## config.mk

```make
export PLATFORM = ihp-sg13g2
export DESIGN_NAME = stream_minmax_ctrl
export DESIGN_NICKNAME = d
export VERILOG_FILES = /design/src/rtl/stream_stats_pkg.sv /design/src/rtl/mag_cmp8.sv /design/src/rtl/stream_minmax_ctrl.sv
export SDC_FILE = /design/constraint.sdc
export NUM_CORES = 1
export LEC_CHECK = 0
export BUFFER_PORTS_ARGS = -buffer_cell sg13g2_buf_2
export CORE_ASPECT_RATIO = 2
export CORE_UTILIZATION = 34
export DETAILED_ROUTE_END_ITERATION = 16
export GPL_TIMING_DRIVEN = 0
export PLACE_DENSITY = 0.51
export RECOVER_POWER = 25
export SYNTH_ARGS = -nofsm -noshare
export SYNTH_HDL_FRONTEND = slang
export SYNTH_SLANG_ARGS = --single-unit
```

## constraint.sdc

```tcl
create_clock -name clk -period 1.6 [get_ports clk]
set_input_delay 0.32 -clock clk [delete_from_list [all_inputs] [get_ports clk]]
set_output_delay 0.32 -clock clk [all_outputs]
set_load 0.02 [all_outputs]
```

## src/rtl/stream_stats_pkg.sv

```systemverilog
// Shared types for the stream min/max statistics block: controller states and sample width.
package stream_stats_pkg;
    localparam int DATA_W = 8;

    typedef enum logic [2:0] {
        IDLE,
        FIRST,
        ACCEPT,
        CMP_MAX,
        CMP_MIN,
        DONE
    } state_t;
endpackage

```

## src/rtl/mag_cmp8.sv

```systemverilog
// Combinational unsigned magnitude comparator; zero latency, exactly one of eq/gt/lt is high.
module mag_cmp8
    import stream_stats_pkg::*;
(
    input  logic [DATA_W-1:0] i_a,
    input  logic [DATA_W-1:0] i_b,
    output logic              o_eq,
    output logic              o_gt,
    output logic              o_lt
);
    assign o_eq = (i_a == i_b);
    assign o_gt = (i_a >  i_b);
    assign o_lt = (i_a <  i_b);
endmodule

```

## src/rtl/stream_minmax_ctrl.sv

```systemverilog
// Frame min/max/count over a byte stream using one shared comparator; 3 cycles per sample after the first.
// Result held in DONE until out_ready; in_ready is decoded from state alone and drops during compares.
module stream_minmax_ctrl
    import stream_stats_pkg::*;
#(
    parameter int COUNT_W = 8
) (
    input  logic               clk,
    input  logic               rst_n,
    input  logic               start,
    input  logic               in_valid,
    input  logic [DATA_W-1:0]  in_data,
    input  logic               in_last,
    output logic               in_ready,
    output logic               out_valid,
    input  logic               out_ready,
    output logic [DATA_W-1:0]  min_val,
    output logic [DATA_W-1:0]  max_val,
    output logic [COUNT_W-1:0] count,
    output logic               count_sat,
    output logic               busy
);
    state_t              r_state;
    state_t              w_next;
    logic [DATA_W-1:0]   r_min;
    logic [DATA_W-1:0]   r_max;
    logic [DATA_W-1:0]   r_hold;
    logic                r_last;
    logic [COUNT_W-1:0]  r_count;
    logic                r_sat;
    logic [DATA_W-1:0]   w_cmp_b;
    logic                w_eq;
    logic                w_gt;
    logic                w_lt;
    logic                w_hs;

    // Operand b follows the compare pass; a is always the held sample.
    assign w_cmp_b = (r_state == CMP_MIN) ? r_min : r_max;

    mag_cmp8 u_cmp (
        .i_a  (r_hold),
        .i_b  (w_cmp_b),
        .o_eq (w_eq),
        .o_gt (w_gt),
        .o_lt (w_lt)
    );

    assign in_ready  = (r_state == FIRST) || (r_state == ACCEPT);
    assign out_valid = (r_state == DONE);
    assign busy      = (r_state != IDLE);
    assign w_hs      = in_valid && in_ready;

    assign min_val   = r_min;
    assign max_val   = r_max;
    assign count     = r_count;
    assign count_sat = r_sat;

    always_ff @(posedge clk) begin
        if (!rst_n) begin
            r_state <= IDLE;
        end else begin
            r_state <= w_next;
        end
    end

    always_comb begin
        w_next = r_state;
        case (r_state)
            IDLE:    if (start) w_next = FIRST;
            FIRST:   if (w_hs) w_next = in_last ? DONE : ACCEPT;
            ACCEPT:  if (w_hs) w_next = CMP_MAX;
            CMP_MAX: w_next = CMP_MIN;
            CMP_MIN: w_next = r_last ? DONE : ACCEPT;
            DONE:    if (out_ready) w_next = IDLE;
            default: w_next = IDLE;
        endcase
    end

    always_ff @(posedge clk) begin
        if (!rst_n) begin
            r_min   <= '0;
            r_max   <= '0;
            r_hold  <= '0;
            r_last  <= 1'b0;
            r_count <= '0;
            r_sat   <= 1'b0;
        end else begin
            case (r_state)
                FIRST: begin
                    if (w_hs) begin
                        r_min   <= in_data;
                        r_max   <= in_data;
                        r_count <= COUNT_W'(1);
                        r_sat   <= 1'b0;
                    end
                end
                ACCEPT: begin
                    if (w_hs) begin
                        r_hold <= in_data;
                        r_last <= in_last;
                    end
                end
                CMP_MAX: begin
                    if (w_gt) r_max <= r_hold;
                end
                CMP_MIN: begin
                    if (w_lt) r_min <= r_hold;
                    // The sample is counted once both passes are done; the counter sticks at all-ones.
                    if (&r_count) r_sat <= 1'b1;
                    else          r_count <= r_count + COUNT_W'(1);
                end
                default: ;
            endcase
        end
    end

    a_cmp_onehot: assert property (@(posedge clk) disable iff (!rst_n)
        $onehot({w_eq, w_gt, w_lt}));
endmodule
```

==> impl_results.html, run 1 <==
<table>
<tr><th>Metric</th><th>Value</th></tr>
<tr><th colspan="2">Detailed routing</th></tr>
<tr><td>DR pass1 iterations</td><td>4</td></tr>
<tr><td>DR iter-0 viols</td><td>208</td></tr>
<tr><td>Metal3 routed WL</td><td>4820 um</td></tr>
<tr><td>Routed wire length on Metal4</td><td>approximately 1000 um</td></tr>
<tr><td>Highest routing layer actually used</td><td>Metal4</td></tr>
<tr><td>Detailed-routing wirelength on Metal2</td><td>~8000 um</td></tr>
<tr><td>Detail Route Antenna Nets</td><td>0</td></tr>
<tr><td>Via count</td><td>2,937</td></tr>
<tr><td>Mean number of vias per cell</td><td>6.06</td></tr>
<tr><td>Total detailed-routing wirelength</td><td>13,800 um</td></tr>
<tr><td>Average detailed-routed wire length per instance</td><td>28.4 um</td></tr>
<tr><td>Residual DRC count</td><td>0</td></tr>
<tr><th colspan="2">Power and ir drop</th></tr>
<tr><td>Pleak</td><td>528 nW</td></tr>
<tr><td>Power density relative to cell area</td><td>835 nW/um2</td></tr>
<tr><td>Maximum vdd drop</td><td>5.83 mV</td></tr>
<tr><td>Total power of the final layout</td><td>between 0.005 and 0.006 W</td></tr>
<tr><th colspan="2">Clocking</th></tr>
<tr><td>CTS root buffer</td><td>sg13g2_buf_8</td></tr>
<tr><td>Count of hold buffers inserted by post-cts repair</td><td>0</td></tr>
<tr><td>Cts bufs inserted</td><td>9</td></tr>
<tr><td>Worst-Skew Late Latency</td><td>between 150 and 200 ps</td></tr>
<tr><td>CTS clock-pin slew for the worst setup and hold paths</td><td>30 ps</td></tr>
<tr><td>Number of sinks on the clock net</td><td>37</td></tr>
<tr><td>Number of H-tree branching levels</td><td>3</td></tr>
<tr><td>TritonCTS clock tree</td><td>done</td></tr>
<tr><td>Number of buffers between clock root and the deepest sink</td><td>2</td></tr>
<tr><th colspan="2">Layout</th></tr>
<tr><td>Cell Count, Final, Fillers Out</td><td>485</td></tr>
<tr><td>Post-route cell area</td><td>6380 um2</td></tr>
<tr><td>Nets</td><td>498</td></tr>
<tr><td>Most common cell after layout, fill and taps aside</td><td>sg13g2_o21ai_1</td></tr>
<tr><td>Most used cells in the layout excluding fill and tap cells</td><td>sg13g2_o21ai_1, sg13g2_buf_1, sg13g2_buf_2</td></tr>
<tr><td>ANT cells</td><td>0</td></tr>
<tr><td>Proportion of layout cells with a drive suffix above 1</td><td>0.151</td></tr>
<tr><td>Area added between synthesis and finish</td><td>26.5%</td></tr>
<tr><th colspan="2">Setup path</th></tr>
<tr><td>Nature of the critical path endpoint</td><td>register</td></tr>
<tr><td>Critical path fanouts, max</td><td>8</td></tr>
<tr><td>Worst setup path category</td><td>register to register</td></tr>
<tr><td>Kind of start point of the critical path</td><td>register</td></tr>
<tr><td>R2R depth</td><td>12</td></tr>
<tr><td>Critical path arrival</td><td>1840 ps</td></tr>
<tr><td>Worst reg-to-reg setup slack</td><td>-180 ps</td></tr>
<tr><td>Worst reg2reg endpoint</td><td>min_val[1]$_SDFFE_PN0P_</td></tr>
<tr><td>Critical Path RT</td><td>between 1500 and 2000 ps</td></tr>
<tr><td>FF-to-FF Start</td><td>r_state[1]$_SDFFE_PN0P_</td></tr>
<tr><th colspan="2">Timing</th></tr>
<tr><td>Pins over their fanout limit</td><td>0</td></tr>
<tr><td>Smallest setup slack after layout</td><td>-180 ps</td></tr>
<tr><td>Setup violation total in the final timing report</td><td>16</td></tr>
<tr><td>Slew @ Worst Pin</td><td>308 ps</td></tr>
<tr><td>Unrepaired setup endpoints after global routing</td><td>true</td></tr>
<tr><td>Slew margin rel.</td><td>0.877</td></tr>
<tr><td>Hold violation count in the final report</td><td>0</td></tr>
<tr><td>Minimum period implied by the final worst setup slack</td><td>between 1500 and 2000 ps</td></tr>
<tr><td>Share of the clock period used by the worst path after layout</td><td>1.11</td></tr>
<tr><td>Max Clock Skew</td><td>3.81 ps</td></tr>
<tr><td>Fmax achieved</td><td>between 500 and 600 MHz</td></tr>
<tr><td>Number of max-slew violations in the final report</td><td>0</td></tr>
<tr><th colspan="2">Floorplan</th></tr>
<tr><td>Number of core rows</td><td>45</td></tr>
<tr><td>Die span in x</td><td>121 um</td></tr>
<tr><td>Taps Inserted</td><td>0</td></tr>
<tr><td>Area enclosed by the die boundary</td><td>25,100 um2</td></tr>
<tr><td>Y dimension of the die</td><td>between 200 and 250 um</td></tr>
<tr><td>Boundary pin count</td><td>between 40 and 50</td></tr>
<tr><td>Effective utilization at floorplan</td><td>0.347</td></tr>
<tr><td>Total core area</td><td>roughly 15,000 um2</td></tr>
<tr><th colspan="2">Synthesis</th></tr>
<tr><td>Sequential fraction of the synthesis area</td><td>0.360</td></tr>
<tr><td>Average instance area after synthesis</td><td>around 14 um2</td></tr>
<tr><td>Synthesized area</td><td>5040 um2</td></tr>
<tr><td>Instance count of the mapped netlist</td><td>about 360</td></tr>
<tr><td>Prevailing post-synth register cell</td><td>sg13g2_dfrbpq_1</td></tr>
<tr><td>Warning count from the yosys run</td><td>1</td></tr>
<tr><td>Flip-flop and latch count after synthesis</td><td>37</td></tr>
<tr><td>Unique cell type count in the Yosys netlist</td><td>33</td></tr>
<tr><th colspan="2">Placement</th></tr>
<tr><td>Placer congestion estimate</td><td>0.512</td></tr>
<tr><td>Cell count after placement</td><td>458</td></tr>
<tr><td>Post-Place Cell Area</td><td>a little under 6000 um2</td></tr>
<tr><td>Number of port buffers</td><td>40</td></tr>
<tr><td>Detailed-placement wirelength estimate</td><td>10,700 um</td></tr>
<tr><th colspan="2">Run status</th></tr>
<tr><td>Run status</td><td>finished with violations</td></tr>
<tr><td>Violated checks</td><td>negative setup slack</td></tr>
<tr><th colspan="2">Hold path</th></tr>
<tr><td>Worst hold path class</td><td>register to register</td></tr>
<tr><td>End point of the most critical hold path</td><td>count_sat$_SDFFE_PN0P_</td></tr>
<tr><td>Hold path depth</td><td>2</td></tr>
<tr><td>Min-Delay Startpoint</td><td>count_sat$_SDFFE_PN0P_</td></tr>
<tr><th colspan="2">Global routing</th></tr>
<tr><td>Number of antenna violations at the first check in global routing</td><td>0</td></tr>
<tr><td>Total grt overflow</td><td>0</td></tr>
<tr><td>Overall track demand over capacity in global routing</td><td>0.0783</td></tr>
<tr><td>First-pass GRT wire length</td><td>just over 20,000 um</td></tr>
<tr><td>Via count of the first global-routing pass</td><td>2,743</td></tr>
<tr><td>Maximum number of pins on one net before global-route repair</td><td>9</td></tr>
<tr><th colspan="2">Job</th></tr>
<tr><td>Total of max-cap violations</td><td>0</td></tr>
</table>
[flip-flops by register name, indices dropped and copies added (netlist names)]
signal,count
count,8
count_sat,1
max_val,8
min_val,8
r_hold,8
r_last,1
r_state,3
[power breakdown]
| part | switching [W] | internal [W] | total [W] |
|---|---|---|---|
| Sequential | 0.000189 | 0.00156 | 0.00175 |
| Combinational | 0.00146 | 0.00141 | 0.00288 |
| Clock | 0.000277 | 0.000418 | 0.000695 |
| Total | 0.00193 | 0.00340 | 0.00533 |
[synth_stat cells, drive strengths merged (2+ instances only)]
| cell type | count | area, um2 |
|---|---|---|
| a21o | 4 | 50.8 |
| a21oi | 20 | 181 |
| a221oi | 5 | 72.6 |
| a22oi | 8 | 86.8 |
| and2 | 33 | 299 |
| and3 | 3 | 38.1 |
| buf | 25 | 240 |
| dfrbpq | 37 | 1810 |
| inv | 23 | 125 |
| mux2 | 28 | 508 |
| nand2 | 19 | 142 |
| nand2b | 10 | 96.2 |
| nand3 | 11 | 99.8 |
| nand3b | 2 | 25.4 |
| nand4 | 7 | 76.2 |
| nor2 | 29 | 210 |
| nor2b | 14 | 131 |
| nor3 | 12 | 109 |
| nor4 | 5 | 65.3 |
| o21ai | 48 | 435 |
| or2 | 2 | 18.1 |
| or3 | 11 | 140 |
| xnor2 | 2 | 29.0 |
| xor2 | 2 | 29.0 |
[final cells by class]
type / instances / area (um2)
clock inverter: 3 / 16.3
sequential: 37 / 1810
inverter: 23 / 127
clock buffer: 9 / 212
multi-input combinational: 276 / 2890
timing repair buffer: 77 / 791
tie: 37 / 269
fill: 968 / 8160
buffer: 23 / 256
[repair_timing]
| item | 4_1_cts | 5_1_grt |
|---|---|---|
| gates cloned | 0 | 0 |
| setup endpoints to repair | 32 | 27 |
| pin swaps | 7 | 9 |
| gates resized for setup | 33 | 12 |
| setup buffers | 12 | 5 |
[logic make-up after synthesis]
family / after synthesis / share of synthesized area
AND/OR/NAND/NOR: 159 / 0.290
AO/OA/AOI/OAI: 85 / 0.164
buffers and inverters: 48 / 0.0723
flip-flops: 37 / 0.360
multiplexers: 28 / 0.101
XOR/XNOR: 4 / 0.0115
other: 1 / 0.00144
[per-layer routing]
metal | GRT usage | vias up
Metal1 | - | 1497
Metal2 | 0.224 | 1309
Metal3 | 0.0983 | 131
Metal4 | 0.00404 | 0
Metal5 | 0 | -
[worst max path at each step]
stage / start / endpoint / slack (ps) / cells past startpoint
2_1_floorplan: r_state[2]$_SDFFE_PN0P_ / max_val[0]$_SDFFE_PN0P_ / 90 / 11
4_1_cts: r_state[2]$_SDFFE_PN0P_ / min_val[1]$_SDFFE_PN0P_ / -170 / 14
5_1_grt: r_state[1]$_SDFFE_PN0P_ / min_val[1]$_SDFFE_PN0P_ / -330 / 12
3_3_place_gp: in_valid / max_val[0]$_SDFFE_PN0P_ / -380 / 8
3_5_place_dp: r_state[2]$_SDFFE_PN0P_ / max_val[0]$_SDFFE_PN0P_ / -730 / 15
6_report: r_state[1]$_SDFFE_PN0P_ / min_val[1]$_SDFFE_PN0P_ / -180 / 12
[through the flow]
| step | TNS (ps) | utilization | hold WS [ps] | setup slack, ps |
|---|---|---|---|---|
| 2_1_floorplan | 0 | - | 358 | 89.7 |
| 3_3_place_gp | -3990 | 0.390 | 314 | -378 |
| 3_5_place_dp | -12390 | 0.400 | 312 | -734 |
| 4_1_cts | -2290 | 0.434 | 320 | -165 |
| 5_1_grt | -4450 | 0.439 | 340 | -327 |
| 6_report | -2280 | 0.439 | 322 | -180 |
[worst max-delay path, stage by stage (launching register included)]
cell and delay, ps:
sg13g2_dfrbpq_1 210, sg13g2_nand2b_2 140, sg13g2_nor2_1 90, sg13g2_buf_2 130, sg13g2_buf_8 110, sg13g2_mux2_1 130, sg13g2_nand4_1 120, sg13g2_a221oi_1 170
sg13g2_buf_4 140, sg13g2_buf_8 70, sg13g2_o21ai_1 90, sg13g2_buf_8 120, sg13g2_mux2_1 140
Note: power is estimated with default switching activity, not from simulation.
==> inputs of run 2 (changes only) <==
--- a/config.mk
+++ b/config.mk
@@ -10,6 +10,7 @@
 export CORE_UTILIZATION = 34
 export DETAILED_ROUTE_END_ITERATION = 16
 export GPL_TIMING_DRIVEN = 0
+export MAX_ROUTING_LAYER = Metal4
 export PLACE_DENSITY = 0.51
 export RECOVER_POWER = 25
 export SYNTH_ARGS = -nofsm -noshare
==> impl_results.html, run 2 (synthesis gave the netlist of run 1 again) <==
<table>
<tr><th>Metric</th><th>Value</th></tr>
<tr><th colspan="2">Timing</th></tr>
<tr><td>Pins over their fanout limit</td><td>0 (unchanged)</td></tr>
<tr><td>Minimum period implied by the final worst setup slack</td><td>1790 ps (was 1780 ps)</td></tr>
<tr><td>Share of the clock period used by the worst path after layout</td><td>1.12 (was 1.11)</td></tr>
<tr><td>Max Clock Skew</td><td>4.53 ps (was 3.81 ps)</td></tr>
<tr><td>Unrepaired setup endpoints after global routing</td><td>true (unchanged)</td></tr>
<tr><td>Slew margin rel.</td><td>0.882 (was 0.877)</td></tr>
<tr><td>Fmax achieved</td><td>558 MHz (was 562 MHz)</td></tr>
<tr><td>Setup violation total in the final timing report</td><td>16 (unchanged)</td></tr>
<tr><td>Smallest setup slack after layout</td><td>-191 ps (was -180 ps)</td></tr>
<tr><td>Setup_tns</td><td>-2430 ps (was -2280 ps)</td></tr>
<tr><td>Slew @ Worst Pin</td><td>296 ps (was 308 ps)</td></tr>
<tr><td>Hold violation count in the final report</td><td>0 (unchanged)</td></tr>
<tr><td>Number of max-slew violations in the final report</td><td>0 (unchanged)</td></tr>
<tr><th colspan="2">Floorplan</th></tr>
<tr><td>Boundary pin count</td><td>42 (unchanged)</td></tr>
<tr><td>Y dimension of the die</td><td>207 um (unchanged)</td></tr>
<tr><td>Number of core rows</td><td>45 (unchanged)</td></tr>
<tr><td>Area enclosed by the die boundary</td><td>25,100 um2 (unchanged)</td></tr>
<tr><td>Die span in x</td><td>121 um (unchanged)</td></tr>
<tr><td>Taps Inserted</td><td>0 (unchanged)</td></tr>
<tr><td>Effective utilization at floorplan</td><td>0.347 (unchanged)</td></tr>
<tr><td>Total core area</td><td>14,500 um2 (unchanged)</td></tr>
<tr><th colspan="2">Clocking</th></tr>
<tr><td>TritonCTS clock tree</td><td>done (unchanged)</td></tr>
<tr><td>CTS root buffer</td><td>sg13g2_buf_8 (unchanged)</td></tr>
<tr><td>CTS clock-pin slew for the worst setup and hold paths</td><td>30 ps (about the same)</td></tr>
<tr><td>Number of H-tree branching levels</td><td>3 (unchanged)</td></tr>
<tr><td>Number of sinks on the clock net</td><td>37 (unchanged)</td></tr>
<tr><td>Count of hold buffers inserted by post-cts repair</td><td>0 (unchanged)</td></tr>
<tr><td>Number of buffers between clock root and the deepest sink</td><td>2 (unchanged)</td></tr>
<tr><td>Cts bufs inserted</td><td>9 (unchanged)</td></tr>
<tr><td>Worst-Skew Late Latency</td><td>180 ps (about the same)</td></tr>
<tr><th colspan="2">Run status</th></tr>
<tr><td>Run status</td><td>finished with violations (unchanged)</td></tr>
<tr><td>Violated checks</td><td>negative setup slack (unchanged)</td></tr>
<tr><th colspan="2">Detailed routing</th></tr>
<tr><td>Average detailed-routed wire length per instance</td><td>28.5 um (was 28.4 um)</td></tr>
<tr><td>Residual DRC count</td><td>0 (unchanged)</td></tr>
<tr><td>DR iter-0 viols</td><td>265 (was 208)</td></tr>
<tr><td>Mean number of vias per cell</td><td>6.01 (was 6.06)</td></tr>
<tr><td>Via count</td><td>2,914 (was 2,937)</td></tr>
<tr><td>DR pass1 iterations</td><td>4 (unchanged)</td></tr>
<tr><td>Detail Route Antenna Nets</td><td>0 (unchanged)</td></tr>
<tr><td>Total detailed-routing wirelength</td><td>13,800 um (about the same)</td></tr>
<tr><th colspan="2">Setup path</th></tr>
<tr><td>Critical-path cell list</td><td>nand2b_2 &gt; nor2_1 &gt; buf_2 &gt; buf_8 &gt; mux2_1 &gt; nand4_1 &gt; a221oi_1 &gt; buf_4 &gt; buf_8 &gt; o21ai_1 &gt; buf_8 &gt; mux2_1 (unchanged)</td></tr>
<tr><td>Critical path fanouts, max</td><td>8 (unchanged)</td></tr>
<tr><td>CP max stage delay</td><td>210 ps (about the same)</td></tr>
<tr><td>Critical path arrival</td><td>1850 ps (was 1840 ps)</td></tr>
<tr><td>Critical Path RT</td><td>1660 ps (about the same)</td></tr>
<tr><td>Worst setup path category</td><td>register to register (unchanged)</td></tr>
<tr><td>Crit path max-delay cell type</td><td>sg13g2_dfrbpq_1 (unchanged)</td></tr>
<tr><td>Count of buffer and inverter cells on the critical path</td><td>5 (unchanged)</td></tr>
<tr><td>Kind of start point of the critical path</td><td>register (unchanged)</td></tr>
<tr><td>Most prevalent standard cell on the critical path</td><td>sg13g2_buf_8 (unchanged)</td></tr>
<tr><td>Nature of the critical path endpoint</td><td>register (unchanged)</td></tr>
<tr><td>Kind of cell adding the most delay to the critical path</td><td>buffers and inverters (unchanged)</td></tr>
<tr><th colspan="2">Placement</th></tr>
<tr><td>Placer congestion estimate</td><td>0.634 (was 0.512)</td></tr>
<tr><td>Post-Place Cell Area</td><td>5810 um2 (unchanged)</td></tr>
<tr><td>Detailed-placement wirelength estimate</td><td>10,700 um (unchanged)</td></tr>
<tr><td>Number of port buffers</td><td>40 (unchanged)</td></tr>
<tr><th colspan="2">Layout</th></tr>
<tr><td>ANT cells</td><td>0 (unchanged)</td></tr>
<tr><td>Most used cells in the layout excluding fill and tap cells</td><td>sg13g2_o21ai_1, sg13g2_buf_1, sg13g2_buf_2 (unchanged)</td></tr>
<tr><td>Area added between synthesis and finish</td><td>26.5% (unchanged)</td></tr>
<tr><td>Most common cell after layout, fill and taps aside</td><td>sg13g2_o21ai_1 (unchanged)</td></tr>
<tr><td>Post-route cell area</td><td>6380 um2 (unchanged)</td></tr>
<tr><td>Proportion of layout cells with a drive suffix above 1</td><td>0.151 (unchanged)</td></tr>
<tr><td>Nets</td><td>498 (unchanged)</td></tr>
<tr><th colspan="2">Global routing</th></tr>
<tr><td>Maximum number of pins on one net before global-route repair</td><td>9 (unchanged)</td></tr>
<tr><td>First-pass GRT wire length</td><td>20,600 um (about the same)</td></tr>
<tr><td>Overall track demand over capacity in global routing</td><td>0.108 (was 0.0783)</td></tr>
<tr><td>Number of antenna violations at the first check in global routing</td><td>0 (unchanged)</td></tr>
<tr><td>Total grt overflow</td><td>0 (unchanged)</td></tr>
<tr><td>Via count of the first global-routing pass</td><td>2,769 (was 2,743)</td></tr>
<tr><th colspan="2">Power and ir drop</th></tr>
<tr><td>Sw Ratio</td><td>0.363 (was 0.362)</td></tr>
<tr><td>Pleak</td><td>528 nW (unchanged)</td></tr>
<tr><td>Maximum vdd drop</td><td>5.89 mV (was 5.83 mV)</td></tr>
<tr><td>Internal power component</td><td>0.00340 W (about the same)</td></tr>
<tr><td>Clock share of power</td><td>0.131 (about the same)</td></tr>
<tr><td>Power density relative to cell area</td><td>836 nW/um2 (was 835 nW/um2)</td></tr>
<tr><td>Power share of the sequential group</td><td>0.329 (about the same)</td></tr>
<tr><td>Switching power summed over all nets</td><td>0.00193 W (about the same)</td></tr>
<tr><td>Combinational fraction of design power</td><td>0.540 (about the same)</td></tr>
<tr><th colspan="2">Hold path</th></tr>
<tr><td>Worst hold path class</td><td>register to register (unchanged)</td></tr>
<tr><th colspan="2">Job</th></tr>
<tr><td>Total of max-cap violations</td><td>0 (unchanged)</td></tr>
</table>
-- run 2: path summary, 6_finish.rpt --
path	start	end	slack [ps]	depth (start not counted)
worst min-delay path	count_sat$_SDFFE_PN0P_	count_sat$_SDFFE_PN0P_	320	2
worst max register to register	r_state[1]$_SDFFE_PN0P_	min_val[1]$_SDFFE_PN0P_	-190	12
worst min register to register	count_sat$_SDFFE_PN0P_	count_sat$_SDFFE_PN0P_	320	2
worst max-delay path	r_state[1]$_SDFFE_PN0P_	min_val[1]$_SDFFE_PN0P_	-190	12
-- run 2: per-stage QoR --
step	power [W]	utilization	instances	setup slack (ps)	hold slack (ps)
final	0.00533	0.439	485	-191	318
after global routing	0.00566	0.439	485	-327	340
after CTS	0.00527	0.434	481	-165	320
after detailed placement	0.00408	0.400	458	-734	312
after global placement	0.00394	0.390	438	-378	314
after floorplan	0.00327	-	398	89.7	358
-- run 2: final cells by class --
| type | count | area (um2) |
|---|---|---|
| tie cells | 37 | 269 |
| clock buffers | 9 | 212 |
| plain buffers | 23 | 256 |
| clock inverters | 3 | 16.3 |
| repair buffers | 77 | 791 |
| flip-flops and latches | 37 | 1810 |
| inverters | 23 | 127 |
| multi-input cells | 276 | 2890 |
| fillers | 968 | 8160 |
-- run 2: per-layer routing --
metal | vias up | track usage | wire length [um]
Metal1 | 1499 | - | -
Metal3 | 147 | 0.0976 | 4770
Metal4 | 0 | 0.00606 | 1150
Metal5 | - | - | 0
Metal2 | 1268 | 0.222 | 7900
-- run 2: power by group through the flow --
| stage | logic [W] | registers [W] | clock network (W) |
|---|---|---|---|
| 3_3_place_gp | 0.00219 | 0.00176 | 0 |
| 4_1_cts | 0.00281 | 0.00175 | 0.000714 |
| 2_1_floorplan | 0.00148 | 0.00179 | 0 |
| 5_1_grt | 0.00312 | 0.00179 | 0.000751 |
| 6_report | 0.00288 | 0.00176 | 0.000696 |
| 3_5_place_dp | 0.00232 | 0.00176 | 0 |
-- run 2: what timing repair did --
item,4_1_cts,5_1_grt
setup buffers,12,5
pin swaps,7,9
resized for setup,33,12
setup endpoints to repair,32,27
-- run 2: worst register-to-register path, stage by stage (launching register included) --
cell and delay (ps):
sg13g2_dfrbpq_1 210, sg13g2_nand2b_2 140, sg13g2_nor2_1 90, sg13g2_buf_2 130, sg13g2_buf_8 100, sg13g2_mux2_1 140, sg13g2_nand4_1 120, sg13g2_a221oi_1 170
sg13g2_buf_4 140, sg13g2_buf_8 70, sg13g2_o21ai_1 90, sg13g2_buf_8 120, sg13g2_mux2_1 140
==> inputs of run 3 (changes only) <==
--- a/config.mk
+++ b/config.mk
@@ -6,6 +6,7 @@
 export NUM_CORES = 1
 export LEC_CHECK = 0
 export BUFFER_PORTS_ARGS = -buffer_cell sg13g2_buf_2
+export CAP_MARGIN = 20
 export CORE_ASPECT_RATIO = 2
 export CORE_UTILIZATION = 34
 export DETAILED_ROUTE_END_ITERATION = 16
@@ -16,3 +17,4 @@
 export SYNTH_ARGS = -nofsm -noshare
 export SYNTH_HDL_FRONTEND = slang
 export SYNTH_SLANG_ARGS = --single-unit
+export TNS_END_PERCENT = 10
==> impl_results.html, run 3 (synthesis gave the netlist of run 1 again) <==
<table>
<tr><th>Metric</th><th>Value</th></tr>
<tr><th colspan="2">Layout</th></tr>
<tr><td>Proportion of layout cells with a drive suffix above 1</td><td>0.148 (was 0.151)</td></tr>
<tr><td>Utilization of the core after routing</td><td>0.434 (was 0.439)</td></tr>
<tr><td>FF+latch area</td><td>1810 um2 (unchanged)</td></tr>
<tr><td>Area added between synthesis and finish</td><td>25.2% (was 26.5%)</td></tr>
<tr><td>Most used cells in the layout excluding fill and tap cells</td><td>sg13g2_o21ai_1, sg13g2_buf_1, sg13g2_buf_2 (unchanged)</td></tr>
<tr><td>ANT cells</td><td>0 (unchanged)</td></tr>
<tr><td>Nets</td><td>494 (was 498)</td></tr>
<tr><td>FILL cells</td><td>973 (was 968)</td></tr>
<tr><td>Most common cell after layout, fill and taps aside</td><td>sg13g2_o21ai_1 (unchanged)</td></tr>
<tr><td>Footprint of the multi-input gates</td><td>2880 um2 (was 2890 um2)</td></tr>
<tr><th colspan="2">Clocking</th></tr>
<tr><td>Number of sinks on the clock net</td><td>37 (unchanged)</td></tr>
<tr><td>Number of buffers between clock root and the deepest sink</td><td>2 (unchanged)</td></tr>
<tr><td>CTS clock-pin slew for the worst setup and hold paths</td><td>30 ps (about the same)</td></tr>
<tr><td>Count of hold buffers inserted by post-cts repair</td><td>0 (unchanged)</td></tr>
<tr><td>TritonCTS clock tree</td><td>done (unchanged)</td></tr>
<tr><td>Worst-Skew Late Latency</td><td>180 ps (about the same)</td></tr>
<tr><td>CTS root buffer</td><td>sg13g2_buf_8 (unchanged)</td></tr>
<tr><td>Number of H-tree branching levels</td><td>3 (unchanged)</td></tr>
<tr><td>Cts bufs inserted</td><td>9 (unchanged)</td></tr>
<tr><th colspan="2">Global routing</th></tr>
<tr><td>Overall track demand over capacity in global routing</td><td>0.107 (was 0.108)</td></tr>
<tr><td>Via count of the first global-routing pass</td><td>2,757 (was 2,769)</td></tr>
<tr><td>Total grt overflow</td><td>0 (unchanged)</td></tr>
<tr><td>GR peak layer</td><td>Metal2 (unchanged)</td></tr>
<tr><td>First-pass GRT wire length</td><td>20,500 um (was 20,600 um)</td></tr>
<tr><td>Metal3 demand-to-capacity share in global routing</td><td>0.0976 (unchanged)</td></tr>
<tr><td>Maximum number of pins on one net before global-route repair</td><td>9 (unchanged)</td></tr>
<tr><td>Number of antenna violations at the first check in global routing</td><td>0 (unchanged)</td></tr>
<tr><td>Metal4 track demand over resource</td><td>0.00642 (was 0.00606)</td></tr>
<tr><td>Metal2 Track Usage GR</td><td>0.220 (was 0.222)</td></tr>
<tr><th colspan="2">Run status</th></tr>
<tr><td>Violated checks</td><td>negative setup slack (unchanged)</td></tr>
<tr><td>Run status</td><td>finished with violations (unchanged)</td></tr>
<tr><th colspan="2">Detailed routing</th></tr>
<tr><td>DR iter-0 viols</td><td>199 (was 265)</td></tr>
<tr><td>Average detailed-routed wire length per instance</td><td>28.5 um (about the same)</td></tr>
<tr><td>Via count</td><td>2,882 (was 2,914)</td></tr>
<tr><td>Detail Route Antenna Nets</td><td>0 (unchanged)</td></tr>
<tr><td>Residual DRC count</td><td>0 (unchanged)</td></tr>
<tr><td>DR pass1 iterations</td><td>4 (unchanged)</td></tr>
<tr><td>Total detailed-routing wirelength</td><td>13,700 um (was 13,800 um)</td></tr>
<tr><td>Mean number of vias per cell</td><td>5.99 (was 6.01)</td></tr>
<tr><th colspan="2">Placement</th></tr>
<tr><td>Placer congestion estimate</td><td>0.634 (unchanged)</td></tr>
<tr><td>Post-place setup slack</td><td>-734 ps (unchanged)</td></tr>
<tr><td>Number of port buffers</td><td>40 (unchanged)</td></tr>
<tr><td>Detailed-placement wirelength estimate</td><td>10,700 um (unchanged)</td></tr>
<tr><th colspan="2">Timing</th></tr>
<tr><td>Share of the clock period used by the worst path after layout</td><td>1.10 (was 1.12)</td></tr>
<tr><td>Hold violation count in the final report</td><td>0 (unchanged)</td></tr>
<tr><td>Minimum period implied by the final worst setup slack</td><td>1760 ps (was 1790 ps)</td></tr>
<tr><td>Slew margin rel.</td><td>0.878 (was 0.882)</td></tr>
<tr><td>Number of max-slew violations in the final report</td><td>0 (unchanged)</td></tr>
<tr><td>Setup_tns</td><td>-2100 ps (was -2430 ps)</td></tr>
<tr><td>Smallest setup slack after layout</td><td>-158 ps (was -191 ps)</td></tr>
<tr><td>Setup violation total in the final timing report</td><td>16 (unchanged)</td></tr>
<tr><td>Fmax achieved</td><td>569 MHz (was 558 MHz)</td></tr>
<tr><td>Max Clock Skew</td><td>4.23 ps (was 4.53 ps)</td></tr>
<tr><td>Slew @ Worst Pin</td><td>306 ps (was 296 ps)</td></tr>
<tr><td>Unrepaired setup endpoints after global routing</td><td>true (unchanged)</td></tr>
<tr><td>Pins over their fanout limit</td><td>0 (unchanged)</td></tr>
<tr><th colspan="2">Setup path</th></tr>
<tr><td>Kind of start point of the critical path</td><td>register (unchanged)</td></tr>
<tr><td>Critical path arrival</td><td>1810 ps (was 1850 ps)</td></tr>
<tr><td>Critical path fanouts, max</td><td>8 (unchanged)</td></tr>
<tr><td>Worst setup path category</td><td>register to register (unchanged)</td></tr>
<tr><td>Critical Path RT</td><td>1660 ps (about the same)</td></tr>
<tr><td>Nature of the critical path endpoint</td><td>register (unchanged)</td></tr>
<tr><th colspan="2">Floorplan</th></tr>
<tr><td>Total core area</td><td>14,500 um2 (unchanged)</td></tr>
<tr><td>Die span in x</td><td>121 um (unchanged)</td></tr>
<tr><td>Effective utilization at floorplan</td><td>0.347 (unchanged)</td></tr>
<tr><td>Area enclosed by the die boundary</td><td>25,100 um2 (unchanged)</td></tr>
<tr><td>Y dimension of the die</td><td>207 um (unchanged)</td></tr>
<tr><td>Number of core rows</td><td>45 (unchanged)</td></tr>
<tr><td>Boundary pin count</td><td>42 (unchanged)</td></tr>
<tr><td>Taps Inserted</td><td>0 (unchanged)</td></tr>
<tr><th colspan="2">Hold path</th></tr>
<tr><td>Worst hold path class</td><td>register to register (unchanged)</td></tr>
<tr><th colspan="2">Job</th></tr>
<tr><td>Total of max-cap violations</td><td>0 (unchanged)</td></tr>
<tr><th colspan="2">Power and ir drop</th></tr>
<tr><td>Power density relative to cell area</td><td>836 nW/um2 (about the same)</td></tr>
<tr><td>Maximum vdd drop</td><td>5.61 mV (was 5.89 mV)</td></tr>
<tr><td>Pleak</td><td>531 nW (was 528 nW)</td></tr>
</table>
[run 3: changes by cell type in the layout (fill, tap and decap cells not counted), sizes merged]
cell,previous run,this run
buf,109,105
[run 3: final timing paths]
path	start	endpoint	slack [ps]	cells after the start
min reg2reg	count_sat$_SDFFE_PN0P_	count_sat$_SDFFE_PN0P_	320	2
max reg2reg	r_state[2]$_SDFFE_PN0P_	min_val[1]$_SDFFE_PN0P_	-160	14
min	count_sat$_SDFFE_PN0P_	count_sat$_SDFFE_PN0P_	320	2
max	r_state[2]$_SDFFE_PN0P_	min_val[1]$_SDFFE_PN0P_	-160	14
[run 3: area by class of cell]
cell class / instances / area share
Clock inverter: 3 / 0.00259
Inverter: 23 / 0.0201
Buffer: 23 / 0.0394
Tie cell: 37 / 0.0425
Clock buffer: 9 / 0.0336
Multi-Input combinational cell: 276 / 0.457
Sequential cell: 37 / 0.287
Timing Repair Buffer: 73 / 0.117
[run 3: critical path: stages, from the launching register on]
cell and delay [ps]:
sg13g2_dfrbpq_2 200, sg13g2_nor2b_2 120, sg13g2_buf_8 90, sg13g2_buf_16 60, sg13g2_nand2_2 70, sg13g2_buf_8 100, sg13g2_buf_8 80, sg13g2_nand4_1 50
sg13g2_nand3_1 110, sg13g2_a221oi_1 190, sg13g2_buf_4 140, sg13g2_buf_8 70, sg13g2_o21ai_1 90, sg13g2_buf_8 120, sg13g2_mux2_1 140
[run 3: metrics by stage]
step | power (W) | cell area (um2) | hold WS, ps | cells
global placement | 0.00394 | 5670 | 314 | 438
CTS | 0.00526 | 6280 | 320 | 478
floorplan | 0.00327 | 5300 | 358 | 398
detailed placement | 0.00408 | 5810 | 312 | 458
finish | 0.00527 | 6310 | 319 | 481
global route | 0.00561 | 6310 | 340 | 481
[run 3: metal layers]
layer / vias to the layer above / wire length, um / share of wire
Metal5: - / 0 / 0
Metal2: 1254 / 7740 / 0.57
Metal4: 0 / 1170 / 0.085
Metal1: 1490 / - / -
Metal3: 138 / 4780 / 0.35
[run 3: where the power goes]
part / internal, W / switching (W)
Sequential: 0.00156 / 0.000190
Combinational: 0.00138 / 0.00145
Clock: 0.000418 / 0.000273
Total: 0.00336 / 0.00191
[run 3: what timing repair did]
item / 4_1_cts / 5_1_grt
hold endpoints to repair: 0 / 0
pin swaps: 6 / 6
resized for setup: 33 / 8
endpoints found under the setup margin: 32 / 27
setup buffers: 9 / 4
